`config.mk`:
```
export PLATFORM = ihp-sg13g2
export DESIGN_NAME = sar_adc_seq
export DESIGN_NICKNAME = d
export VERILOG_FILES = /design/src/rtl/sar_adc_pkg.sv /design/src/rtl/sar_ch_next.sv /design/src/rtl/sar_adc_seq.sv
export SDC_FILE = /design/constraint.sdc
export NUM_CORES = 1
export LEC_CHECK = 0
export ABC_AREA = 1
export BUFFER_PORTS_ARGS = -buffer_cell sg13g2_buf_4
export CAP_MARGIN = 20
export CORE_ASPECT_RATIO = 1.1
export CORE_MARGIN = 20
export CORE_UTILIZATION = 36
export DETAILED_ROUTE_END_ITERATION = 8
export SLEW_MARGIN = 20
export SYNTH_ARGS = -nofsm -noshare
export SYNTH_HDL_FRONTEND = slang
export SYNTH_SLANG_ARGS = --single-unit
```
`constraint.sdc`:
```
create_clock -name clk_i -period 2.1 [get_ports clk_i]
set_clock_uncertainty 0.2 [all_clocks]
set_input_delay 0.315 -clock clk_i [delete_from_list [all_inputs] [get_ports clk_i]]
set_output_delay 0.315 -clock clk_i [all_outputs]
set_load 0.02 [all_outputs]
```
`src/rtl/sar_adc_pkg.sv`:
```
// sar_adc_pkg: shared state encoding and default parameters for the SAR ADC sequencer
// Holds no ports; it is imported by sar_ch_next and sar_adc_seq.
package sar_adc_pkg;
    typedef enum logic [1:0] {IDLE, SAMPLE, CONVERT} state_t;
    localparam int DEF_RESOLUTION   = 8;
    localparam int DEF_NUM_CH       = 4;
    localparam int DEF_MAX_AVG_LOG2 = 3;
endpackage

```
`src/rtl/sar_ch_next.sv`:
```
// sar_ch_next: finds the next enabled channel above cur_i, wrapping to the lowest enabled one
// Ports: mask_i channel enables, cur_i current index, nxt_o next index,
//        wrap_o high when no enabled channel lies above cur_i (nxt_o is then the lowest).
module sar_ch_next
    import sar_adc_pkg::*;
#(
    parameter int NUM_CH = DEF_NUM_CH,
    parameter int CW     = 2
) (
    input  logic [NUM_CH-1:0] mask_i,
    input  logic [CW-1:0]     cur_i,
    output logic [CW-1:0]     nxt_o,
    output logic              wrap_o
);
    logic [CW-1:0] lo, hi;
    always_comb begin
        lo     = '0;
        hi     = '0;
        wrap_o = 1'b1;
        for (int i = NUM_CH - 1; i >= 0; i--) begin
            if (mask_i[i]) lo = CW'(i);
            if (mask_i[i] && i > int'(cur_i)) begin
                hi     = CW'(i);
                wrap_o = 1'b0;
            end
        end
        nxt_o = wrap_o ? lo : hi;
    end
endmodule

```
`src/rtl/sar_adc_seq.sv`:
```
// sar_adc_seq: multi-channel SAR ADC sequencer with averaging and a one-deep result register
// Ports: clk_i/rst_ni clock and async active-low reset; start_i/cont_i/ch_en_i/avg_log2_i/
//        sample_cycles_i scan configuration; comp_p_i/comp_n_i comparator; sample_o, ch_sel_o,
//        dac_p_o/dac_n_o analog front-end control; busy_o; valid_o/ready_i/result_o/ch_o result
//        handshake; overrun_o sticky lost-result flag cleared by clr_ovr_i.
module sar_adc_seq
    import sar_adc_pkg::*;
#(
    parameter int RESOLUTION   = DEF_RESOLUTION,
    parameter int NUM_CH       = DEF_NUM_CH,
    parameter int MAX_AVG_LOG2 = DEF_MAX_AVG_LOG2,
    localparam int CW  = NUM_CH > 1 ? $clog2(NUM_CH) : 1,
    localparam int AVW = MAX_AVG_LOG2 > 0 ? $clog2(MAX_AVG_LOG2 + 1) : 1
) (
    input  logic                  clk_i,
    input  logic                  rst_ni,
    input  logic                  start_i,
    input  logic                  cont_i,
    input  logic [NUM_CH-1:0]     ch_en_i,
    input  logic [AVW-1:0]        avg_log2_i,
    input  logic [3:0]            sample_cycles_i,
    input  logic                  comp_p_i,
    input  logic                  comp_n_i,
    output logic                  sample_o,
    output logic [CW-1:0]         ch_sel_o,
    output logic [RESOLUTION-1:0] dac_p_o,
    output logic [RESOLUTION-1:0] dac_n_o,
    output logic                  busy_o,
    output logic                  valid_o,
    input  logic                  ready_i,
    output logic [RESOLUTION-1:0] result_o,
    output logic [CW-1:0]         ch_o,
    output logic                  overrun_o,
    input  logic                  clr_ovr_i
);
    localparam int AW  = RESOLUTION + MAX_AVG_LOG2;
    localparam int NW  = MAX_AVG_LOG2 + 1;
    localparam int BW  = $clog2(RESOLUTION);
    localparam int KW  = BW > 4 ? BW : 4;
    state_t                state_q, state_d;
    logic [KW-1:0]         cnt_q, cnt_d;
    logic [CW-1:0]         ch_q, ch_d, rch_q, rch_d, nxt_ch, cur_ch;
    logic [NUM_CH-1:0]     en_q, en_d, mask;
    logic [AVW-1:0]        avg_q, avg_d, avg_sat;
    logic [3:0]            smp_q, smp_d;
    logic [RESOLUTION-1:0] dac_p_q, dac_p_d, dac_n_q, dac_n_d, res_q, res_d, bit_m, code;
    logic [AW-1:0]         acc_q, acc_d, acc_sum;
    logic [NW-1:0]         nconv_q, nconv_d;
    logic                  valid_q, valid_d, ovr_q, ovr_d, dec, wrap, last_conv, load;
    // In IDLE the search starts "above" the top index so it returns the lowest enabled channel.
    assign mask   = state_q == IDLE ? ch_en_i : en_q;
    assign cur_ch = state_q == IDLE ? CW'(NUM_CH - 1) : ch_q;
    sar_ch_next #(.NUM_CH(NUM_CH), .CW(CW)) u_next (
        .mask_i(mask),
        .cur_i (cur_ch),
        .nxt_o (nxt_ch),
        .wrap_o(wrap)
    );
    assign dec       = comp_p_i & ~comp_n_i;
    assign bit_m     = {{(RESOLUTION - 1){1'b0}}, 1'b1} << (KW'(RESOLUTION - 1) - cnt_q);
    // dac_p_q already holds every decided 1, so OR-ing in this cycle's decision yields the code.
    assign code      = dac_p_q | (dec ? bit_m : '0);
    assign acc_sum   = (nconv_q == '0 ? '0 : acc_q) + AW'(code);
    assign last_conv = nconv_q == NW'((1 << avg_q) - 1);
    assign avg_sat   = avg_log2_i > AVW'(MAX_AVG_LOG2) ? AVW'(MAX_AVG_LOG2) : avg_log2_i;
    always_comb begin
        state_d = state_q;
        cnt_d   = cnt_q;
        ch_d    = ch_q;
        en_d    = en_q;
        avg_d   = avg_q;
        smp_d   = smp_q;
        dac_p_d = dac_p_q;
        dac_n_d = dac_n_q;
        acc_d   = acc_q;
        nconv_d = nconv_q;
        load    = 1'b0;
        case (state_q)
            IDLE: if (start_i && |ch_en_i) begin
                state_d = SAMPLE;
                cnt_d   = '0;
                ch_d    = nxt_ch;
                en_d    = ch_en_i;
                avg_d   = avg_sat;
                smp_d   = sample_cycles_i == 4'd0 ? 4'd1 : sample_cycles_i;
                nconv_d = '0;
            end
            SAMPLE: begin
                cnt_d = cnt_q + KW'(1);
                if (cnt_q + KW'(1) == KW'(smp_q)) begin
                    state_d = CONVERT;
                    cnt_d   = '0;
                end
            end
            CONVERT: begin
                dac_p_d = dac_p_q | (dec ? bit_m : '0);
                dac_n_d = dac_n_q | (dec ? '0 : bit_m);
                cnt_d   = cnt_q + KW'(1);
                if (cnt_q == KW'(RESOLUTION - 1)) begin
                    dac_p_d = '0;
                    dac_n_d = '0;
                    cnt_d   = '0;
                    acc_d   = acc_sum;
                    nconv_d = nconv_q + NW'(1);
                    state_d = SAMPLE;
                    if (last_conv) begin
                        load    = 1'b1;
                        nconv_d = '0;
                        ch_d    = nxt_ch;
                        state_d = wrap && !cont_i ? IDLE : SAMPLE;
                    end
                end
            end
            default: state_d = IDLE;
        endcase
    end
    assign valid_d = load | (valid_q & ~ready_i);
    assign ovr_d   = (load & valid_q & ~ready_i) | (ovr_q & ~clr_ovr_i);
    assign res_d   = load ? RESOLUTION'(acc_sum >> avg_q) : res_q;
    assign rch_d   = load ? ch_q : rch_q;
    always_ff @(posedge clk_i or negedge rst_ni) begin
        if (!rst_ni) begin
            state_q <= IDLE;
            cnt_q   <= '0;
            ch_q    <= '0;
            en_q    <= '0;
            avg_q   <= '0;
            smp_q   <= '0;
            dac_p_q <= '0;
            dac_n_q <= '0;
            acc_q   <= '0;
            nconv_q <= '0;
            valid_q <= 1'b0;
            ovr_q   <= 1'b0;
            res_q   <= '0;
            rch_q   <= '0;
        end else begin
            state_q <= state_d;
            cnt_q   <= cnt_d;
            ch_q    <= ch_d;
            en_q    <= en_d;
            avg_q   <= avg_d;
            smp_q   <= smp_d;
            dac_p_q <= dac_p_d;
            dac_n_q <= dac_n_d;
            acc_q   <= acc_d;
            nconv_q <= nconv_d;
            valid_q <= valid_d;
            ovr_q   <= ovr_d;
            res_q   <= res_d;
            rch_q   <= rch_d;
        end
    end
    assign sample_o  = state_q == SAMPLE;
    assign busy_o    = state_q != IDLE;
    assign ch_sel_o  = ch_q;
    assign dac_p_o   = dac_p_q;
    assign dac_n_o   = dac_n_q;
    assign valid_o   = valid_q;
    assign result_o  = res_q;
    assign ch_o      = rch_q;
    assign overrun_o = ovr_q;
endmodule

```
==> flow_summary.ini, run 1 <==
[route]
dr.pass1.iters = 4
wirelength_um = 11800
drt_iter0_drc = 104
avgViaCountPerCell = 5.59
drcViolationCount = 0
vias = 3045
detail-route-antenna-nets = 0
routedWlPerCell_um = 21.6

[setup_path]
crit_type = reg -> reg
cp.arrival_ns = 2.05
required_ns = 2.12
cp_max_fo = 5
end_kind = flop
startpoint_type = flop

[global_route]
grt_usage_pct = 5.58
use_metal4_pct = 0
gr-usage-metal3_pct = 9.37
grt_pass1_vias = 3046
grt_overflow = 0
grt-busiest-layer = Metal2
grt_pass1_wl_um = 18300
antenna_found_initial = 0
grt_max_degree = 17
metal2_usage_pct = 13.3

[placement]
dp_hpwl_um = 9030
io_buffers = 49
dp_cells = 490
gp_congestion = 0.510

[synth]
syn_area_per_cell_um2 = 14.5
ys.flop_type = dfrbpq_1
synthXorXnorAreaFrac_pct = 4.31
synthTopCellsByArea = dfrbpq_1, nor2_1, nand2_1
synth_seq_cells = 61
synth_cell_type_count = 28
synth.area.mux_share_pct = 1.50
yosys_warnings = 1
yosys.area_share.simple_pct = 24.5
synth_seq_area_share_pct = 49.3
synthCells = 417
synth_commonest_cells = dfrbpq_1, nor2_1, nand2_1
synth_area_um2 = 6060
synth_compound_area_share_pct = 14.3
yosys.cell_count.top_type = dfrbpq_1
synth_comb_area_leader = simple AND/OR/NAND/NOR gates
syn-num-nets = 435
yosysTopAreaCell = dfrbpq_1
synth_top_area_share_pct = 49.3

[sta]
rsz0062_at_grt = yes
hold_violations = 0
fmax_ghz = 0.490
fin_crit_ns = 2.04
drv_fanout = 1
drv_slew = 0
slew-limit-headroom_pct = 88.5
min_period_over_period_pct = 97.1
finalSetupViolations = 0
tightest_slew_ns = 0.289

[power]
leakage_nw = 580
power.density_nw_per_um2 = 596
finalPower_mw = 4.64
peakVddDrop_mv = 10.2

[clock_network]
clk-insertion-delay-late_ns = 0.33
cts_max_level = 4
ctsLongestPathBuffers = 2
clockRootBuffer = buf_4
clk_pin_slew_ns = 0.03
numCtsBuffers = 17
cts_tree = built
cts_num_sinks = 61

[floorplan]
core_um2 = 16300
die_h_um = 176
die_w_um = 164
die_area_um2 = 28800
tap-cell-count = 0
fp-row-count = 35
io_pins = 50
start_util_pct = 37.1

[run_status]
violations = fanout limit
outcome = finished with violations

[worst_hold_path]
worstHoldPathType = in -> reg

[finish]
drive_gt1_share_pct = 20.7
area_delta_synth_final_pct = 28.5
fin_cells = 545
diodes = 0
fin_nets = 562

[job]
max_cap_violations = 0
[cell type report]
class / count / area, µm²
multi-input combinational: 293 / 2740
inverter: 54 / 316
sequential: 61 / 3000
clock buffer: 17 / 392
timing repair buffer: 117 / 1320
fill: 977 / 8530
clock inverter: 3 / 16.3
[worst max-delay path, cell delays in order, from the launching register on]
cell and delay (ns):
dfrbpq_2 0.22, inv_4 0.04, nor2_2 0.08, nand3_1 0.12, nand2_2 0.07, nor2b_2 0.04
o21ai_1 0.13, nand2_1 0.09, nand2_2 0.04, nand2_2 0.05, nand2_2 0.05, nand2_2 0.05
nand2_2 0.05, nand3_1 0.09, nand2_2 0.06, nand2_2 0.05, nand2_2 0.06, nand3_1 0.14
nand2_2 0.07, nand3_1 0.10, nand2_2 0.06, nand2_2 0.05, nand2_2 0.03
[logic make-up after synthesis]
| logic type | Yosys count |
|---|---|
| mux | 5 |
| compound gates | 91 |
| xor+xnor | 18 |
| buf+inv | 63 |
| flops | 61 |
| simple gates | 179 |
[cells in the final DEF (no fill, tap or decap), types with 8 or more instances in the layout]
cell type,instances
a21o_1,8
a21oi_1,42
buf_1,54
buf_4,50
buf_8,16
dfrbpq_1,54
dlygate4sd3_1,13
inv_1,51
nand2_1,47
nand2_2,20
nand3_1,12
nor2_1,57
nor3_1,8
o21ai_1,38
xnor2_1,11
[report_power, final]
| group | internal [mW] | switching [mW] |
|---|---|---|
| registers | 1.91 | 0.138 |
| logic | 0.689 | 1.00 |
| clock network | 0.577 | 0.325 |
[final timing paths]
| kind | start | end | slack, ns | cells after the start |
|---|---|---|---|---|
| max | cnt_q[2] | result_o[7] | 0.06 | 22 |
| min | ready_i | valid_o | 0.02 | 3 |
| max reg2reg | cnt_q[2] | result_o[7] | 0.06 | 22 |
| min reg2reg | dac_n_o[0] | dac_n_o[0] | 0.08 | 1 |
| max in group asynchronous | rst_ni | acc_q[9] | 0.78 | 4 |
| min in group asynchronous | rst_ni | result_o[6] | 0.36 | 2 |
[per-layer routing]
layer / part of all wire, % / wire (µm)
Metal2: 53 / 6300
Metal3: 45 / 5260
Metal4: 2.0 / 235
Metal5: 0 / 0
[sequential cells by signal (all words and copies together), names as in the netlist, 4 cells and up]
register  flops
acc_q        11
cnt_q         4
dac_n_o       8
dac_p_o       8
en_q          4
nconv_q       4
result_o      8
smp_q         4
[stage by stage]
step	instance area [µm²]	TNS (ns)	hold WS (ns)	worst slack (ns)	util, %
2_1_floorplan	6060	0	0.0771	0.144	-
3_3_place_gp	6940	0	0.0739	0.0408	42.5
3_5_place_dp	6940	-0.0667	0.0710	-0.0630	42.5
4_1_cts	7560	0	0.00415	0.00278	46.3
5_1_grt	7790	-0.190	0.00795	-0.0888	47.7
6_report	7790	0	0.0193	0.0610	47.7
[timing repair]
| action | CTS | global route |
|---|---|---|
| hold buffers | 13 | 0 |
| resized for setup | 0 | 23 |
| endpoints found under the setup margin | 0 | 9 |
| hold endpoints to repair | 16 | 0 |
| setup buffers | 0 | 22 |
Power figures use the tool's default switching activity.
==> run 2: changes to the inputs <==
- CORE_MARGIN: 20 -> default
==> flow_summary.ini, run 2 (synthesized netlist as in run 1, its figures left out) <==
[setup_path]
end_kind = flop
timing.rr.end = result_o[7]
cp.arrival_ns = 1.99
r2r_cells = 23
startpoint_type = flop
reg2reg_slack_ns = 0.13
rr_startpoint = cnt_q[0]
required_ns = 2.12
crit_type = reg -> reg
setup.worst_path.start = cnt_q[0]
cp_max_fo = 5

[sta]
min_period_over_period_pct = 94.0
fin_crit_ns = 1.97
finalSetupViolations = 0
drv_fanout = 1
rsz0062_at_grt = yes
hold_violations = 0
slew-limit-headroom_pct = 89.9
tightest_slew_ns = 0.253
finalWorstSetupSlack_ns = 0.125
drv_slew = 0
fmax_ghz = 0.506

[placement]
gp_congestion = 0.501
dp_hpwl_um = 9000
place_area_um2 = 6970
io_buffers = 49
pre_cts_slack_ns = -0.0365
dp_cells = 495

[clock_network]
cts_max_level = 4
ctsLongestPathBuffers = 2
clk-insertion-delay-late_ns = 0.33
cts_tree = built
clockRootBuffer = buf_4
clk_pin_slew_ns = 0.03
cts_num_sinks = 61
numCtsBuffers = 17

[finish]
area_delta_synth_final_pct = 29.1
fin_nets = 565
diodes = 0
design_area_um2 = 7820
largest_register_ffs = 11
regMostFlops = acc_q
layout_common_cells = nor2_1, buf_1, dfrbpq_1
final_common_cell = nor2_1
fin_cells = 548
fill_cells = 996
drive_gt1_share_pct = 21.0

[worst_hold_path]
min_path_cells = 3
hold_start = ready_i
worstHoldPathType = in -> reg
hold-path-endpoint = valid_o

[global_route]
grt_max_degree = 17
use_metal4_pct = 0.308
metal2_usage_pct = 15.7
antenna_found_initial = 0
grt_pass1_wl_um = 18800
grt_usage_pct = 6.08
grt-busiest-layer = Metal2
gr-usage-metal3_pct = 9.27
grt_overflow = 0
grt_pass1_vias = 3092

[floorplan]
die_area_um2 = 27200
io_pins = 50
start_util_pct = 37.1
die_w_um = 159
die_h_um = 171
core_um2 = 16300
fp-row-count = 35
tap-cell-count = 0

[run_status]
violations = fanout limit
outcome = finished with violations

[power]
power.density_nw_per_um2 = 590
peakVddDrop_mv = 10.8
leakage_nw = 577

[route]
wl_metal3_um = 4970
drcViolationCount = 0
wl_metal2_um = 6260
drt_iter0_drc = 207
vias = 3022
detail-route-antenna-nets = 0
dr_wl_metal4_um = 385
dr.pass1.iters = 4
routedWlPerCell_um = 21.2
avgViaCountPerCell = 5.51
wirelength_um = 11600

[job]
max_cap_violations = 0
## run 2: cell types whose count changed in the layout (fill, tap and decap cells not counted), sizes merged
cell,delta
buf,+3
## run 2: metal layers
metal	share of wire, %	up-vias
Metal4	3.3	0
Metal3	43	67
Metal5	0	-
Metal1	-	1652
Metal2	54	1303
## run 2: area by class of cell
| cell class | instances | area, µm² | area share [%] |
|---|---|---|---|
| Sequential cell | 61 | 3000 | 38.4 |
| Multi-Input combinational cell | 293 | 2730 | 35.0 |
| Timing Repair Buffer | 120 | 1360 | 17.4 |
| Clock buffer | 17 | 392 | 5.01 |
| Inverter | 54 | 312 | 3.99 |
| Clock inverter | 3 | 16.3 | 0.209 |
## run 2: through the flow
stage	setup TNS [ns]	power (mW)	hold slack, ns	util [%]
floorplan	0	3.13	0.0771	-
global placement	0	3.54	0.0730	42.7
detailed placement	-0.0365	3.57	0.0710	42.7
CTS	0	4.51	0.00859	46.5
global route	-0.0884	4.94	0.00286	47.9
finish	0	4.61	0.0206	47.9
## run 2: worst max path at each step
stage                             end  slack (ns)  cells past startpoint
after floorplan           result_o[7]        0.14                     23
after global placement    result_o[7]        0.02                     24
after detailed placement  result_o[7]       -0.04                     23
after CTS                 result_o[7]        0.01                     22
after global routing      result_o[7]       -0.06                     22
final                     result_o[7]        0.13                     23
## run 2: worst max-delay path: stages (launching register included)
cell and delay [ns]:
dfrbpq_2 0.22, inv_4 0.04, nor2_2 0.08, and2_1 0.12, nand2_2 0.05, nand2b_2 0.05, xnor2_1 0.11, nand2_1 0.09
nand2_2 0.05, nand2_2 0.05, nand2_2 0.04, nand2_2 0.04, nand2_2 0.05, nand3_1 0.08, nand2_2 0.06, nand2_2 0.06
nand2_2 0.07, nand3_1 0.12, nand2_2 0.07, nor2b_2 0.04, nor2b_2 0.04, nand2_1 0.07, nand2_2 0.04, nand2_2 0.04
## run 2: repair_timing
item | in CTS | in global routing
setup buffers | 0 | 20
hold buffers | 13 | 0
endpoints found under the hold margin | 12 | 0
setup endpoints to repair | 0 | 7
gates resized for setup | 0 | 23
## run 2: power by group
| part | internal [mW] | switching [mW] |
|---|---|---|
| Clock | 0.577 | 0.333 |
| Sequential | 1.91 | 0.134 |
| Combinational | 0.679 | 0.978 |
| Total | 3.17 | 1.45 |
==> run 3: changes to the inputs <==
- SYNTH_HIERARCHICAL: default -> 1
==> flow_summary.ini, run 3 <==
[run_status]
outcome = finished with violations
violations = fanout limit

[synth]
yosys.cell_count.top_type = nand2_1
synthCells = 434
ys.flop_type = dfrbpq_1
synth_top_area_share_pct = 48.7
yosysTopAreaCell = dfrbpq_1
syn-num-nets = 452
synth_seq_cells = 61
syn_area_per_cell_um2 = 14.1
synth_seq_area_share_pct = 48.7
synth_commonest_cells = nand2_1, dfrbpq_1, nor2_1
yosys_warnings = 4
synth_cell_type_count = 25
synthTopCellsByArea = dfrbpq_1, nand2_1, a21oi_1
synth_area_um2 = 6140

[global_route]
grt_pass1_wl_um = 18700
grt_overflow = 0
grt_max_degree = 17
grt_usage_pct = 5.97
grt_pass1_vias = 3096
antenna_found_initial = 0

[placement]
dp_hpwl_um = 8980
place_area_um2 = 7000
gp_congestion = 0.495
io_buffers = 49
dp_cells = 504

[finish]
fin_cells = 557
layout_common_cells = nand2_1, nor2_1, dfrbpq_1
final_common_cell = nand2_1
design_area_um2 = 7840
regMostFlops = acc_q
fill_cells = 986
largest_register_ffs = 11
area_delta_synth_final_pct = 27.7
diodes = 0
fin_nets = 574
drive_gt1_share_pct = 21.0

[clock_network]
cts_tree = built
clockRootBuffer = buf_4
cts_num_sinks = 61
cts_max_level = 4
clk_pin_slew_ns = 0.03
ctsLongestPathBuffers = 2
clk-insertion-delay-late_ns = 0.33
numCtsBuffers = 17

[sta]
tns_ns = 0
finalSetupViolations = 0
fin_crit_ns = 1.96
fmax_ghz = 0.509
tightest_slew_ns = 0.308
min_period_over_period_pct = 93.5
drv_fanout = 1
hold_violations = 0
slew-limit-headroom_pct = 87.7
drv_slew = 0

[route]
dr.pass1.iters = 4
drt_iter0_drc = 183
wirelength_um = 11700
routedWlPerCell_um = 21.0
detail-route-antenna-nets = 0
vias = 3138
avgViaCountPerCell = 5.63
drcViolationCount = 0

[floorplan]
die_h_um = 172
tap-cell-count = 0
die_w_um = 160
start_util_pct = 37.5
fp-row-count = 35
io_pins = 50
core_um2 = 16400
die_area_um2 = 27400

[setup_path]
path_buf_inv = 3
r2r_cells = 18
required_ns = 2.11
cp_max_fo = 5
startpoint_type = flop
cp.arrival_ns = 1.98
crit_type = reg -> reg
end_kind = flop
reg2reg_slack_ns = 0.14
rr_startpoint = nconv_q[0]
crit_chain = nor2_1, nand2_2, buf_2, buf_2, nand2_1, xor2_1, nand2_2, nand2_2, nand2_2, nand3_1, nand3_1, buf_1, nand3_1, nand2_1, a21oi_1, nand2_1, nand2_1, nand2_1
crit_top_cell = nand2_1
cpLargestDelayFamily = simple AND/OR/NAND/NOR gates
cp_slowest_cell = dfrbpq_2
timing.rr.end = result_o[6]
cpPeakStageDelay_ns = 0.20

[worst_hold_path]
hold_start = cont_i
worstHoldPathType = in -> reg
hold-path-endpoint = state_q[0]
min_path_cells = 3

[power]
leakage_nw = 582
power.density_nw_per_um2 = 611
peakVddDrop_mv = 16.5

[job]
max_cap_violations = 0
run 3: cell types whose count changed in the layout (fill, tap and decap cells not counted), moves of 4 or more:
cell / delta
nand2_1: +13
buf_1: -8
o21ai_1: -8
nand3_1: +7
a21oi_1: +6
a21o_1: -4
run 3: what timing repair did:
item	CTS	global route
hold endpoints to repair	12	2
setup endpoints to repair	0	9
resized for setup	0	26
hold buffers	12	1
setup buffers	0	20
run 3: per-layer routing:
layer | wire length [µm] | up-vias | global-route usage (%)
Metal1 | - | 1677 | -
Metal2 | 6300 | 1400 | 15.5
Metal3 | 5080 | 59 | 9.27
Metal4 | 291 | 2 | 0
Metal5 | 14 | - | 0
run 3: worst min-delay path: cells and delay by family:
family | cells | cell delay (ns)
compound gates | 1 | 0.08
buf+inv | 1 | 0.07
simple gates | 1 | 0.04
run 3: cell families after synthesis:
logic type,count (synthesis),synth area share [%]
mux,7,2.07
compound gates,83,12.5
xor+xnor,16,3.78
flops,61,48.7
buf+inv,67,6.41
simple gates,200,26.5
run 3: layout make-up:
| type | count | area, µm² | area share [%] |
|---|---|---|---|
| clock inverter | 3 | 16.3 | 0.208 |
| inverter | 58 | 336 | 4.28 |
| clock buffer | 17 | 392 | 5.00 |
| sequential | 61 | 3000 | 38.3 |
| multi-input combinational | 306 | 2800 | 35.8 |
| timing repair buffer | 112 | 1290 | 16.5 |
run 3: per-stage QoR:
stage / total power [mW] / hold slack, ns / utilization [%] / worst slack, ns
after detailed placement: 3.74 / 0.0715 / 42.7 / 0.0249
after global routing: 5.13 / 0.00950 / 47.8 / -0.0403
after global placement: 3.68 / 0.0689 / 42.7 / 0.0824
after CTS: 4.67 / 0.00273 / 46.4 / 0.0479
after floorplan: 3.25 / 0.0771 / - / 0.226
final: 4.79 / 0.0328 / 47.8 / 0.136
run 3: where the power goes:
part | internal (mW) | switching, mW
logic | 0.726 | 1.09
registers | 1.92 | 0.150
clock network | 0.577 | 0.326
total | 3.22 | 1.57
run 3: worst max path at each step:
stage / startpoint / endpoint / slack, ns / cells past startpoint
after floorplan: comp_p_i / result_o[7] / 0.23 / 20
after global placement: comp_p_i / result_o[5] / 0.08 / 17
after detailed placement: comp_p_i / result_o[7] / 0.02 / 21
after CTS: cnt_q[2] / result_o[5] / 0.05 / 20
after global routing: cnt_q[1] / result_o[7] / -0.04 / 20
final: nconv_q[0] / result_o[6] / 0.14 / 18
